==> src/rtl/accel_spi_sampler_pkg.sv <==
// Shared types and frame constants for the SPI accelerometer sampler.
package accel_pkg;

    typedef logic signed [15:0] sample_t;

    localparam int SPI_RD_BIT = 7;
    localparam int SPI_MB_BIT = 6;
    localparam int FRAME_BITS = 24;
    localparam int CMD_BITS   = 8;

    typedef enum logic [1:0] {
        IDLE,
        CS_SETUP,
        SHIFT,
        CS_HOLD
    } spi_state_t;

    // Read command with auto-increment so lo and hi bytes arrive in one frame.
    function automatic logic [CMD_BITS-1:0] spi_read_cmd(input logic [5:0] addr);
        logic [CMD_BITS-1:0] cmd;
        cmd             = {2'b00, addr};
        cmd[SPI_RD_BIT] = 1'b1;
        cmd[SPI_MB_BIT] = 1'b1;
        return cmd;
    endfunction

endpackage

==> src/rtl/accel_spi_sampler_if.sv <==
// SPI bus between the sampler (master) and the accelerometer (slave).
interface accel_spi_sampler_if;
    logic sclk;
    logic cs_n;
    logic mosi;
    logic miso;

    modport master (output sclk, output cs_n, output mosi, input miso);
    modport slave  (input sclk, input cs_n, input mosi, output miso);
endinterface

==> src/rtl/accel_spi_sampler_edge_gen.sv <==
// SCLK half-period timing: strobes on the last cycle of each low/high half.
module spi_edge_gen #(
    parameter int CLK_DIV = 4
) (
    input  logic clk,
    input  logic rst,
    input  logic run,
    output logic fall_en,
    output logic rise_en
);
    localparam int DIV_W = $clog2(CLK_DIV);

    logic [DIV_W-1:0] half_cnt;
    logic             high_half;

    assign rise_en = run && (half_cnt == '0) && !high_half;
    assign fall_en = run && (half_cnt == '0) && high_half;

    always_ff @(posedge clk) begin
        if (rst || !run) begin
            half_cnt  <= DIV_W'(CLK_DIV - 1);
            high_half <= 1'b0;
        end else if (half_cnt == '0) begin
            half_cnt  <= DIV_W'(CLK_DIV - 1);
            high_half <= !high_half;
        end else begin
            half_cnt <= half_cnt - 1'b1;
        end
    end

endmodule

==> src/rtl/accel_spi_sampler.sv <==
// Periodic SPI mode-3 read of one 16-bit accelerometer axis, presented as a
// signed sample with a one-cycle valid strobe.
//
//   state    | meaning
//   IDLE     | cs_n high, waiting for a sample tick
//   CS_SETUP | cs_n low, CLK_DIV cycles before the first SCLK fall
//   SHIFT    | 24 SCLK periods: 8 command bits out, 16 data bits in
//   CS_HOLD  | sclk high, CLK_DIV cycles before cs_n releases
module accel_spi_sampler
    import accel_pkg::*;
#(
    parameter int         STATE_BITS    = 16,
    parameter int         CLK_DIV       = 4,
    parameter int         SAMPLE_PERIOD = 1000,
    parameter logic [5:0] REG_ADDR      = 6'h36
) (
    input  logic                         clk,
    input  logic                         rst,
    input  logic                         enable,
    accel_spi_sampler_if.master          spi,
    output logic signed [STATE_BITS-1:0] z_out,
    output logic                         z_valid,
    output logic                         busy,
    output logic                         sample_missed
);
    localparam int                  TMR_W = $clog2(SAMPLE_PERIOD);
    localparam int                  DIV_W = $clog2(CLK_DIV);
    localparam logic [CMD_BITS-1:0] CMD   = spi_read_cmd(REG_ADDR);

    logic [TMR_W-1:0]    timer;
    logic                tick;
    spi_state_t          state;
    logic [DIV_W-1:0]    wait_cnt;
    logic [4:0]          bit_cnt;
    logic [CMD_BITS-1:0] tx_sr;
    sample_t             rx_sr;
    logic                shift_run;
    logic                fall_en;
    logic                rise_en;

    assign tick          = enable && (timer == TMR_W'(SAMPLE_PERIOD - 1));
    assign sample_missed = tick && busy;
    assign shift_run     = (state == SHIFT);

    always_ff @(posedge clk) begin
        if (rst || !enable || tick) begin
            timer <= '0;
        end else begin
            timer <= timer + 1'b1;
        end
    end

    spi_edge_gen #(
        .CLK_DIV (CLK_DIV)
    ) u_edge_gen (
        .clk     (clk),
        .rst     (rst),
        .run     (shift_run),
        .fall_en (fall_en),
        .rise_en (rise_en)
    );

    always_ff @(posedge clk) begin
        if (rst) begin
            state    <= IDLE;
            spi.sclk <= 1'b1;
            spi.cs_n <= 1'b1;
            spi.mosi <= 1'b0;
            z_out    <= '0;
            z_valid  <= 1'b0;
            busy     <= 1'b0;
            wait_cnt <= '0;
            bit_cnt  <= '0;
            tx_sr    <= '0;
            rx_sr    <= '0;
        end else begin
            z_valid <= 1'b0;
            case (state)
                IDLE: begin
                    if (tick) begin
                        state    <= CS_SETUP;
                        spi.cs_n <= 1'b0;
                        busy     <= 1'b1;
                        wait_cnt <= DIV_W'(CLK_DIV - 1);
                    end
                end
                CS_SETUP: begin
                    if (wait_cnt == '0) begin
                        // First falling half starts here with the command MSB.
                        state    <= SHIFT;
                        spi.sclk <= 1'b0;
                        spi.mosi <= CMD[CMD_BITS-1];
                        tx_sr    <= CMD << 1;
                        bit_cnt  <= '0;
                    end else begin
                        wait_cnt <= wait_cnt - 1'b1;
                    end
                end
                SHIFT: begin
                    if (rise_en) begin
                        spi.sclk <= 1'b1;
                        if (bit_cnt >= 5'(CMD_BITS)) begin
                            rx_sr <= {rx_sr[14:0], spi.miso};
                        end
                    end else if (fall_en) begin
                        if (bit_cnt == 5'(FRAME_BITS - 1)) begin
                            state    <= CS_HOLD;
                            wait_cnt <= DIV_W'(CLK_DIV - 1);
                        end else begin
                            spi.sclk <= 1'b0;
                            spi.mosi <= tx_sr[CMD_BITS-1];
                            tx_sr    <= tx_sr << 1;
                            bit_cnt  <= bit_cnt + 1'b1;
                        end
                    end
                end
                CS_HOLD: begin
                    if (wait_cnt == '0) begin
                        // Low byte arrived first, so it sits in the upper half of rx_sr.
                        state    <= IDLE;
                        spi.cs_n <= 1'b1;
                        busy     <= 1'b0;
                        z_valid  <= 1'b1;
                        z_out    <= {rx_sr[7:0], rx_sr[15:8]};
                    end else begin
                        wait_cnt <= wait_cnt - 1'b1;
                    end
                end
                default: state <= IDLE;
            endcase
        end
    end

endmodule
==> src/flat_wrapper.sv <==
// flat-port wrapper written by rule: the top's interface ports become plain ports
module accel_spi_sampler_flat import accel_pkg::*;
#(
    parameter int         STATE_BITS    = 16,
    parameter int         CLK_DIV       = 4,
    parameter int         SAMPLE_PERIOD = 1000,
    parameter logic [5:0] REG_ADDR      = 6'h36
)
  (clk, rst, enable, z_out, z_valid, busy, sample_missed, spi_sclk, spi_cs_n, spi_mosi, spi_miso);
  accel_spi_sampler_if spi_i ();
  input  logic clk;
  input  logic rst;
  input  logic enable;
  output logic signed [STATE_BITS-1:0] z_out;
  output logic z_valid;
  output logic busy;
  output logic sample_missed;
  output wire logic [$bits(spi_i.sclk)-1:0] spi_sclk;
  output wire logic [$bits(spi_i.cs_n)-1:0] spi_cs_n;
  output wire logic [$bits(spi_i.mosi)-1:0] spi_mosi;
  input wire logic [$bits(spi_i.miso)-1:0] spi_miso;
  assign spi_sclk = spi_i.sclk;
  assign spi_cs_n = spi_i.cs_n;
  assign spi_mosi = spi_i.mosi;
  assign spi_i.miso = spi_miso;
  accel_spi_sampler #(.STATE_BITS(STATE_BITS), .CLK_DIV(CLK_DIV), .SAMPLE_PERIOD(SAMPLE_PERIOD), .REG_ADDR(REG_ADDR)) u_core (.clk(clk), .rst(rst), .enable(enable), .spi(spi_i), .z_out(z_out), .z_valid(z_valid), .busy(busy), .sample_missed(sample_missed));
endmodule
==> config.mk <==
export PLATFORM = ihp-sg13g2
export DESIGN_NAME = accel_spi_sampler_flat
export DESIGN_NICKNAME = d
export VERILOG_FILES = /design/src/rtl/accel_spi_sampler_pkg.sv /design/src/rtl/accel_spi_sampler_if.sv /design/src/rtl/accel_spi_sampler_edge_gen.sv /design/src/rtl/accel_spi_sampler.sv /design/src/flat_wrapper.sv
export SDC_FILE = /design/constraint.sdc
export NUM_CORES = 1
export LEC_CHECK = 0
export ABC_AREA = 1
export BUFFER_PORTS_ARGS = -buffer_cell sg13g2_buf_2
export CAP_MARGIN = 25
export CORE_UTILIZATION = 40
export DETAILED_ROUTE_END_ITERATION = 10
export GPL_TIMING_DRIVEN = 0
export PLACE_DENSITY = 0.6
export SYNTH_ARGS = -nofsm -noshare
export SYNTH_HDL_FRONTEND = slang
export SYNTH_SLANG_ARGS = --single-unit
==> constraint.sdc <==
create_clock -name clk -period 1.8 [get_ports clk]
set_input_delay 0.36 -clock clk [delete_from_list [all_inputs] [get_ports clk]]
set_output_delay 0.36 -clock clk [all_outputs]
set_load 0.02 [all_outputs]
==> results of run 1 <==
## critical path, stage by stage, from the launching register on
cell and delay [ns]:
dfrbpq_1 0.22, nand3_1 0.25, nor2_1 0.11, nor2_1 0.07
inv_2 0.04, buf_1 0.17, buf_2 0.14, buf_1 0.18
o21ai_1 0.10
## placed cells by master, fill, tap and decap left out, drive strengths merged
| cell type | instances |
|---|---|
| buf | 61 |
| tiehi | 65 |
| a21oi | 28 |
| nand2 | 49 |
| nand2b | 2 |
| nor3 | 19 |
| a21o | 1 |
| nor2 | 33 |
| xnor2 | 2 |
| and2 | 1 |
| dfrbpq | 65 |
| nand4 | 1 |
| o21ai | 40 |
| nor2b | 6 |
| inv | 69 |
| nand3 | 10 |
## sequential cells by signal, indices dropped and copies added (netlist names), 2 cells and up
register and count:
u_core.z_out 16, u_core.wait_cnt 2, u_core.rx_sr 16, u_core.tx_sr 6, u_core.state 2, u_core.timer 10
u_core.bit_cnt 5, u_core.u_edge_gen.half_cnt 2
## layer usage
metal   routed length, um  vias to the layer above  GRT usage  share of wire
Metal3               3500                       10     0.0860           0.45
Metal4                 22                        0          0         0.0029
Metal1                  -                     1261          -              -
Metal5                  0                        -          0              0
Metal2               4170                      907      0.123           0.54
## logic make-up (layout without fill, tap and decap cells)
logic type,count (synthesis),after routing,synth area share
xor gates and xnor gates,2,2,0.00550
and+or+nand+nor,121,121,0.195
other,1,65,0.00138
DFF,65,65,0.604
buffers and inverters,64,130,0.0722
AOI/OAI and AO/OA,69,69,0.122
## worst min path at each step
| stage | startpoint | endpoint | slack, ns | depth (start not counted) |
|---|---|---|---|---|
| after detailed placement | u_core.bit_cnt[2] | u_core.bit_cnt[2] | 0.27 | 2 |
| final | enable | u_core.timer[2] | 0.22 | 3 |
| after global routing | enable | u_core.timer[2] | 0.20 | 3 |
| after floorplan | u_core.timer[0] | u_core.timer[0] | 0.25 | 1 |
| after global placement | u_core.timer[0] | u_core.timer[0] | 0.26 | 1 |
| after CTS | enable | u_core.timer[2] | 0.20 | 3 |
## where the power goes
| group | total (mW) | switching, mW | internal (mW) |
|---|---|---|---|
| combinational | 0.116 | 0.0823 | 0.0336 |
| clock | 1.12 | 0.422 | 0.694 |
| sequential | 1.99 | 0.0110 | 1.98 |
## layout make-up
| type | count | share of cell area |
|---|---|---|
| Tie cell | 65 | 0.0725 |
| Inverter | 54 | 0.0463 |
| Timing Repair Buffer | 34 | 0.0446 |
| Clock buffer | 17 | 0.0603 |
| Clock inverter | 15 | 0.0126 |
| Buffer | 10 | 0.0123 |
| Multi-Input combinational cell | 192 | 0.262 |
| Sequential cell | 65 | 0.490 |
## cell usage after synthesis, drive strengths merged
library cell   n  share of area
tiehi          1         0.0014
xnor2          2         0.0055
nand3         10          0.017
nand4          1         0.0021
nor2b          6          0.012
buf           10          0.015
inv           54          0.057
dfrbpq        65           0.60
a21oi         28          0.051
nor3          19          0.042
o21ai         40          0.069
nand2b         2         0.0034
nand2         49          0.069
nor2          33          0.047
a21o           1         0.0024
and2           1         0.0017
## through the flow
stage	power [mW]	util	cell area [um2]	setup WS (ns)	hold WS (ns)
floorplan	2.10	-	5740	0.712	0.246
global placement	2.12	0.460	5960	0.531	0.258
detailed placement	2.13	0.465	6030	0.364	0.273
CTS	3.26	0.502	6500	0.335	0.199
global route	3.34	0.502	6500	0.199	0.202
finish	3.23	0.502	6500	0.376	0.218
==> impl_metrics.tcl, run 1 <==
set metrics [dict create \
    status "finished with violations" \
    violations "max-fanout violations" \
    relSlewSlack 0.893 \
    grt_pass1_wl_um 12800 \
    vias_per_cell 4.82 \
    tns_ns 0 \
    worst_r2r_startpoint "u_core.state[0]" \
    hold_path.class "in -> reg" \
    avgSynthCellArea_um2 16.4 \
    cts_made_buffers 17 \
    dp_cells 420 \
    drv_fanout 1 \
    syn_to_final_growth_pct 23.3 \
    vias 2178 \
    ff2ff_path_depth 8 \
    crit_path_start "u_core.state[0]" \
    period_needed_ns 1.42 \
    place_hpwl_um 5820 \
    path_max_fanout 8 \
    final_hold_viol_count 0 \
    endpoint "u_core.z_out[12]" \
    ff_latch_area_um2 3180 \
    ir_worst_vdd_v 0.00775 \
    cts_max_level 4 \
    design.core.area_um2 13000 \
    fp.dieW_um 150 \
    regToRegEndpoint "u_core.z_out[12]" \
    fin_skew_ns 0.00307 \
    antenna_found_initial 0 \
    clk_pin_slew_ns 0.03 \
    multiInputGateArea_um2 1700 \
    p_per_area_nw_per_um2 496 \
    cp.required_ns 2.01 \
    finalSetupViolCount 0 \
    crit_path_end_kind "flop" \
    finalMaxSlewViolations 0 \
    synth.distinct_cells 23 \
    synth-warning-count 1 \
    cts_tree "built" \
    die_height_um 150 \
    route.detailed.drc 0 \
    worst_setup_path_start_kind "flop" \
    rsz0062_at_grt "no" \
    grt_usage 0.0512 \
    routabilityCongestion 0.455 \
    io_buffers 24 \
    drtIter0Drc 101 \
    syn-cell-area_um2 5270 \
    drv_cap 0 \
    grt_start_max_net_pins 17 \
    taps 0 \
    boundaryPins 26 \
    postCtsHoldBufs 0 \
    grt_pass1_vias 2296 \
    antenna_cells 0 \
    cts_setup_buffers 0 \
    dieArea_um2 22400 \
    drt_wl_total_um 7700 \
    arrival_ns 1.63 \
    num-fill-cells 756 \
    ys_seq_area_frac 0.604 \
    worst_pin_slew_ns 0.269 \
    drive_gt1_frac 0.146 \
    wl_per_cell_um 17.0 \
    r2r_slack_ns 0.38 \
    fin_crit_sh 0.791 \
    clock_latency_ns 0.33 \
    clock_tree.root_cell "buf_4" \
    layout.cells.non_filler 452 \
    cts_resized 0 \
    clockBufferDepth 2 \
    fmax_mhz 702 \
    crit_type "reg -> reg" \
    start_util 0.407 \
    rows 30 \
    leakage_nw 430 \
    grt_overflow 0 \
    ant_nets 0 \
    nets 443 \
    synth_seq_cells 65 \
    syn_inst 322 \
    dr.pass1.iters 4 \
    cts.sinks 65 \
]
No activity file was read; power rests on OpenSTA's default activity.
==> run 2, diff against run 1 <==
--- a/config.mk
+++ b/config.mk
@@ -11,7 +11,7 @@
 export CORE_UTILIZATION = 40
 export DETAILED_ROUTE_END_ITERATION = 10
 export GPL_TIMING_DRIVEN = 0
-export PLACE_DENSITY = 0.6
+export PLACE_DENSITY = 0.62
 export SYNTH_ARGS = -nofsm -noshare
 export SYNTH_HDL_FRONTEND = slang
 export SYNTH_SLANG_ARGS = --single-unit
==> constraint.sdc (replaced) <==
create_clock -name clk -period 1.19 [get_ports clk]
set_input_delay 0.238 -clock clk [delete_from_list [all_inputs] [get_ports clk]]
set_output_delay 0.238 -clock clk [all_outputs]
set_load 0.02 [all_outputs]
==> run 2 against run 1 <==
  * The run still ends with max-fanout violations unresolved
  * Utilization increased by 2.2 points
  * Critical path depth is 1 lower
  * Register-to-register slack got worse by 0.29 ns
  * Worst setup slack got worse by 0.36 ns
  * Highest routed layer unchanged
==> impl_metrics.tcl, run 2 (same netlist as run 1, synthesis figures left out) <==
set metrics [dict create \
    start_util 0.407 \
    comb_power_share 0.042 \
    clk_pin_slew_ns 0.03 \
    routabilityCongestion 0.452 \
    drive_gt1_frac 0.209 \
    min_from "enable" \
    die_height_um 150 \
    dieArea_um2 22400 \
    antenna_cells 0 \
    taps 0 \
    route.detailed.drc 0 \
    nets 465 \
    cts_max_level 4 \
    holdWs_ns 0.107 \
    final_area_um2 6780 \
    swShare 0.160 \
    holdPathStages 3 \
    grt_overflow 0 \
    crit_top_cell "nand2_2" \
    dp_cells 420 \
    cts_tree "built" \
    fmax_mhz 853 \
    power_frac_seq 0.615 \
    grt_pass1_vias 2296 \
    layout.cells.non_filler 474 \
    syn_to_final_growth_pct 28.6 \
    num-fill-cells 750 \
    cp.required_ns 0.95 \
    ir_worst_vdd_v 0.00919 \
    r2r_slack_ns 0.09 \
    path_max_fanout 2 \
    fin_skew_ns 0.00321 \
    fp.dieW_um 150 \
    crit_path_start "u_core.timer[8]" \
    fin_crit_sh 0.985 \
    drt_wl_total_um 8230 \
    rsz0062_at_grt "yes" \
    postCtsHoldBufs 0 \
    worstPathCellList "nand2_2 -> inv_2 -> nand2_2 -> nor2_2 -> nand2_2 -> nor2b_1 -> buf_2" \
    drv_cap 0 \
    antenna_found_initial 0 \
    hold_end "u_core.timer[2]" \
    place_hpwl_um 5850 \
    vias 2286 \
    boundaryPins 26 \
    p_switching_mw 0.785 \
    finalMaxSlewViolations 0 \
    hold_path.class "in -> reg" \
    design.core.area_um2 13000 \
    critPathMaxStageDelay_ns 0.19 \
    ff2ff_path_depth 9 \
    crit_path_end_kind "output port" \
    cpLargestDelayFamily "simple AND/OR/NAND/NOR gates" \
    period_needed_ns 1.17 \
    violations "max-fanout violations" \
    top_regs "u_core.rx_sr: 16 flops, u_core.z_out: 16 flops, u_core.timer: 10 flops" \
    final_cell_mix "tiehi (65), inv_1 (61), dfrbpq_1 (59)" \
    wl_per_cell_um 17.4 \
    grt_usage 0.0525 \
    arrival_ns 0.93 \
    clockBufferDepth 2 \
    final_hold_viol_count 0 \
    dr.pass1.iters 4 \
    status "finished with violations" \
    worst_pin_slew_ns 0.218 \
    worst_setup_path_start_kind "flop" \
    crit_type "reg -> out" \
    clock_latency_ns 0.33 \
    worst_r2r_startpoint "u_core.bit_cnt[1]" \
    io_buffers 24 \
    drtIter0Drc 74 \
    cts.sinks 65 \
    regToRegEndpoint "u_core.bit_cnt[4]" \
    cts_made_buffers 17 \
    vias_per_cell 4.82 \
    post_dp_cell_area_um2 6030 \
    grt_pass1_wl_um 13100 \
    p_per_area_nw_per_um2 724 \
    relSlewSlack 0.913 \
    leakage_nw 416 \
    internal_power_mw 4.12 \
    tns_ns 0 \
    slowest_stage "dfrbpq_2" \
    p_clk_frac 0.343 \
    finalSetupViolCount 0 \
    final_common_cell "tiehi" \
    clock_tree.root_cell "buf_4" \
    fin_util 0.524 \
    grt_start_max_net_pins 17 \
    rows 30 \
    ant_nets 0 \
    critPathBufInv 2 \
    drv_fanout 1 \
]
run 2: cell count changes in the layout (fill, tap and decap cells not counted), sizes merged:
| cell | delta |
|---|---|
| buf | +22 |
run 2: final cells by class:
cell class                      count  area, um2  share of cell area
Buffer                             10       79.8              0.0118
Clock buffer                       17        392              0.0578
Clock inverter                     15       81.6              0.0120
Inverter                           54        308              0.0455
Multi-Input combinational cell    192       1750               0.258
Sequential cell                    65       3200               0.471
Tie cell                           65        472              0.0695
Timing Repair Buffer               56        506              0.0746
run 2: power by group through the flow:
stage          clock [mW]  combinational, mW  sequential, mW
2_1_floorplan           0              0.128            3.05
3_3_place_gp            0              0.168            3.05
3_5_place_dp            0              0.177            3.05
4_1_cts              1.73              0.198            3.02
5_1_grt              1.83              0.233            3.02
6_report             1.68              0.208            3.02
run 2: worst reg2reg max path, stage by stage (launching register included):
cell      delay (ns)
dfrbpq_1        0.19
nand2_1         0.10
nor2b_2         0.09
nand2_1         0.08
inv_1           0.06
nand2_1         0.09
nand3_1         0.07
buf_4           0.11
nand2_2         0.09
o21ai_1         0.10
run 2: layer usage:
metal	wire (um)	GRT usage	up-vias
Metal1	-	-	1297
Metal2	4530	0.128	968
Metal3	3570	0.0864	21
Metal4	125	0	0
Metal5	0	0	-
run 2: how the worst max path moves through the flow:
stage | to | depth (start not counted)
floorplan | u_core.bit_cnt[3] | 5
finish | sample_missed | 7
detailed placement | u_core.z_out[13] | 8
global placement | u_core.bit_cnt[2] | 5
global route | sample_missed | 7
CTS | sample_missed | 7
run 2: timing repair:
| item | CTS | global route |
|---|---|---|
| resized for setup | 16 | 18 |
| setup endpoints to repair | 33 | 41 |
| setup buffers | 15 | 8 |
| pin swaps | 6 | 6 |
run 2: per-stage QoR:
step,power (mW),worst slack (ns)
after floorplan,3.18,0.155
after CTS,4.94,0.00175
final,4.91,0.0178
after global routing,5.08,-0.0698
after detailed placement,3.22,-0.294
after global placement,3.21,-0.0517
==> run 3, diff against run 2 <==
--- a/config.mk
+++ b/config.mk
@@ -8,10 +8,11 @@
 export ABC_AREA = 1
 export BUFFER_PORTS_ARGS = -buffer_cell sg13g2_buf_2
 export CAP_MARGIN = 25
-export CORE_UTILIZATION = 40
+export CORE_UTILIZATION = 52
 export DETAILED_ROUTE_END_ITERATION = 10
 export GPL_TIMING_DRIVEN = 0
-export PLACE_DENSITY = 0.62
+export HOLD_SLACK_MARGIN = 0.05
+export PLACE_DENSITY = 0.78
 export SYNTH_ARGS = -nofsm -noshare
 export SYNTH_HDL_FRONTEND = slang
 export SYNTH_SLANG_ARGS = --single-unit
==> run 3 against run 2 <==
  * Largest cell class unchanged
  * Utilization is 17 points higher
  * Die area fell by 18%
  * Fmax decreased by 2.8%
  * Clock skew grew 0.0039 ns
  * The run ends with max-fanout violations, negative setup slack unresolved
  * Cell count grew 1.3%
  * Power increased by 0.37%
  * Design area rose by 1.3%
  * Global-route usage up 1.5 points
  * Routed wire length grew 2.5%
  * Combinational power is 8% higher
  * Sequential cell count stayed put
==> impl_metrics.tcl, run 3 (same netlist as run 1, synthesis figures left out) <==
set metrics [dict create \
    cp.required_ns 0.95 \
    grt_usage 0.0676 \
    holdPathStages 3 \
    taps 0 \
    worst_r2r_startpoint "u_core.u_edge_gen.half_cnt[0]" \
    critPathMaxStageDelay_ns 0.20 \
    grt_overflow 0 \
    ff2ff_path_depth 9 \
    power_mw 4.93 \
    drt_wl_total_um 8430 \
    clk_pin_slew_ns 0.03 \
    preCtsSetupSlack_ns -0.278 \
    clock_latency_ns 0.33 \
    route.detailed.drc 0 \
    r2r_slack_ns 0.06 \
    p_per_area_nw_per_um2 717 \
    rows 26 \
    drtIter0Drc 148 \
    cts_made_buffers 17 \
    worstPathCellList "nand2_2 -> inv_2 -> nand2_2 -> nor2_2 -> nand2_2 -> nor2b_1 -> buf_2" \
    clock_tree.root_cell "buf_4" \
    violations "max-fanout violations, negative setup slack" \
    fin_crit_sh 1.01 \
    layout.cells.non_filler 480 \
    final_hold_viol_count 0 \
    hold_path.class "in -> reg" \
    crit_top_cell "nand2_2" \
    grt_pass1_vias 2348 \
    antenna_found_initial 0 \
    drv_cap 0 \
    crit_type "reg -> out" \
    crit_path_end_kind "output port" \
    finalMaxSlewViolations 0 \
    final_common_cell "tiehi" \
    drv_fanout 1 \
    slowest_stage "dfrbpq_1" \
    endpoint "sample_missed" \
    clockBufferDepth 2 \
    postCtsHoldBufs 0 \
    place_hpwl_um 5860 \
    top_regs "u_core.rx_sr: 16 flops, u_core.z_out: 16 flops, u_core.timer: 10 flops" \
    leakage_nw 225 \
    syn_to_final_growth_pct 30.3 \
    final_cell_mix "tiehi (65), inv_1 (60), dfrbpq_1 (58)" \
    dp_cells 420 \
    ir_worst_vdd_v 0.00753 \
    worst_setup_path_start_kind "flop" \
    vias 2361 \
    dr.pass1.iters 4 \
    dieArea_um2 18400 \
    period_needed_ns 1.21 \
    arrival_ns 0.97 \
    fp.dieW_um 136 \
    boundaryPins 26 \
    fin_skew_ns 0.00710 \
    io_buffers 24 \
    grt_start_max_net_pins 17 \
    design.core.area_um2 9860 \
    wl_per_cell_um 17.6 \
    worst_slack_ns -0.0158 \
    drive_gt1_frac 0.227 \
    num-fill-cells 476 \
    fmax_mhz 829 \
    vias_per_cell 4.92 \
    relSlewSlack 0.911 \
    regToRegEndpoint "u_core.rx_sr[9]" \
    cts_max_level 4 \
    ant_nets 0 \
    start_util 0.535 \
    path_max_fanout 2 \
    rsz0062_at_grt "yes" \
    cts_tree "built" \
    crit_path_start "u_core.timer[7]" \
    finalSetupViolCount 1 \
    nets 471 \
    cts.sinks 65 \
    status "finished with violations" \
    grt_pass1_wl_um 13700 \
    die_height_um 136 \
    routabilityCongestion 0.458 \
    worst_pin_slew_ns 0.224 \
    antenna_cells 0 \
]
[run 3: how the worst min path moves through the flow]
stage	startpoint	endpoint	slack [ns]
after floorplan	u_core.timer[0]	u_core.timer[0]	0.25
after global placement	u_core.timer[0]	u_core.timer[0]	0.26
after detailed placement	u_core.timer[0]	u_core.timer[0]	0.27
after CTS	enable	u_core.timer[2]	0.09
after global routing	enable	u_core.timer[2]	0.09
final	enable	u_core.timer[2]	0.11
[run 3: repair_timing]
| action | in CTS | in global routing |
|---|---|---|
| setup endpoints to repair | 35 | 44 |
| gates resized for setup | 21 | 25 |
| cloned | 0 | 0 |
| pin swaps | 10 | 10 |
| setup buffers | 16 | 17 |
[run 3: where the power goes]
| group | switching, mW | total [mW] | internal (mW) |
|---|---|---|---|
| registers | 0.0191 | 3.02 | 3.00 |
| logic | 0.144 | 0.225 | 0.0814 |
| clock network | 0.631 | 1.68 | 1.05 |
[run 3: cell type report]
type                       instances  area [um2]  area share
multi-input combinational        192        1790       0.260
clock buffer                      17         392      0.0570
sequential                        65        3200       0.465
timing repair buffer              62         548      0.0797
clock inverter                    15        81.6      0.0119
tie                               65         472      0.0686
buffer                            10        79.8      0.0116
inverter                          54         318      0.0462
[run 3: per-layer routing]
metal	vias up	routed length (um)	global-route usage	share of wire
Metal1	1316	-	-	-
Metal2	1008	4860	0.180	0.58
Metal3	37	3410	0.0997	0.40
Metal4	0	168	0.000511	0.020
Metal5	-	0	0	0
[run 3: through the flow]
step	hold slack [ns]	setup TNS (ns)	instance area [um2]	utilization
4_1_cts	0.0867	-0.0337	6680	0.677
6_report	0.114	-0.0158	6870	0.697
3_3_place_gp	0.258	-0.243	5960	0.604
3_5_place_dp	0.267	-3.76	6030	0.612
5_1_grt	0.0905	-0.592	6870	0.697
2_1_floorplan	0.246	0	5740	-
[run 3: critical path, delay by kind of cell (launching register included)]
| family | cells | cell delay, ns |
|---|---|---|
| buffers and inverters | 2 | 0.15 |
| flip-flops | 1 | 0.20 |
| AND/OR/NAND/NOR | 5 | 0.29 |
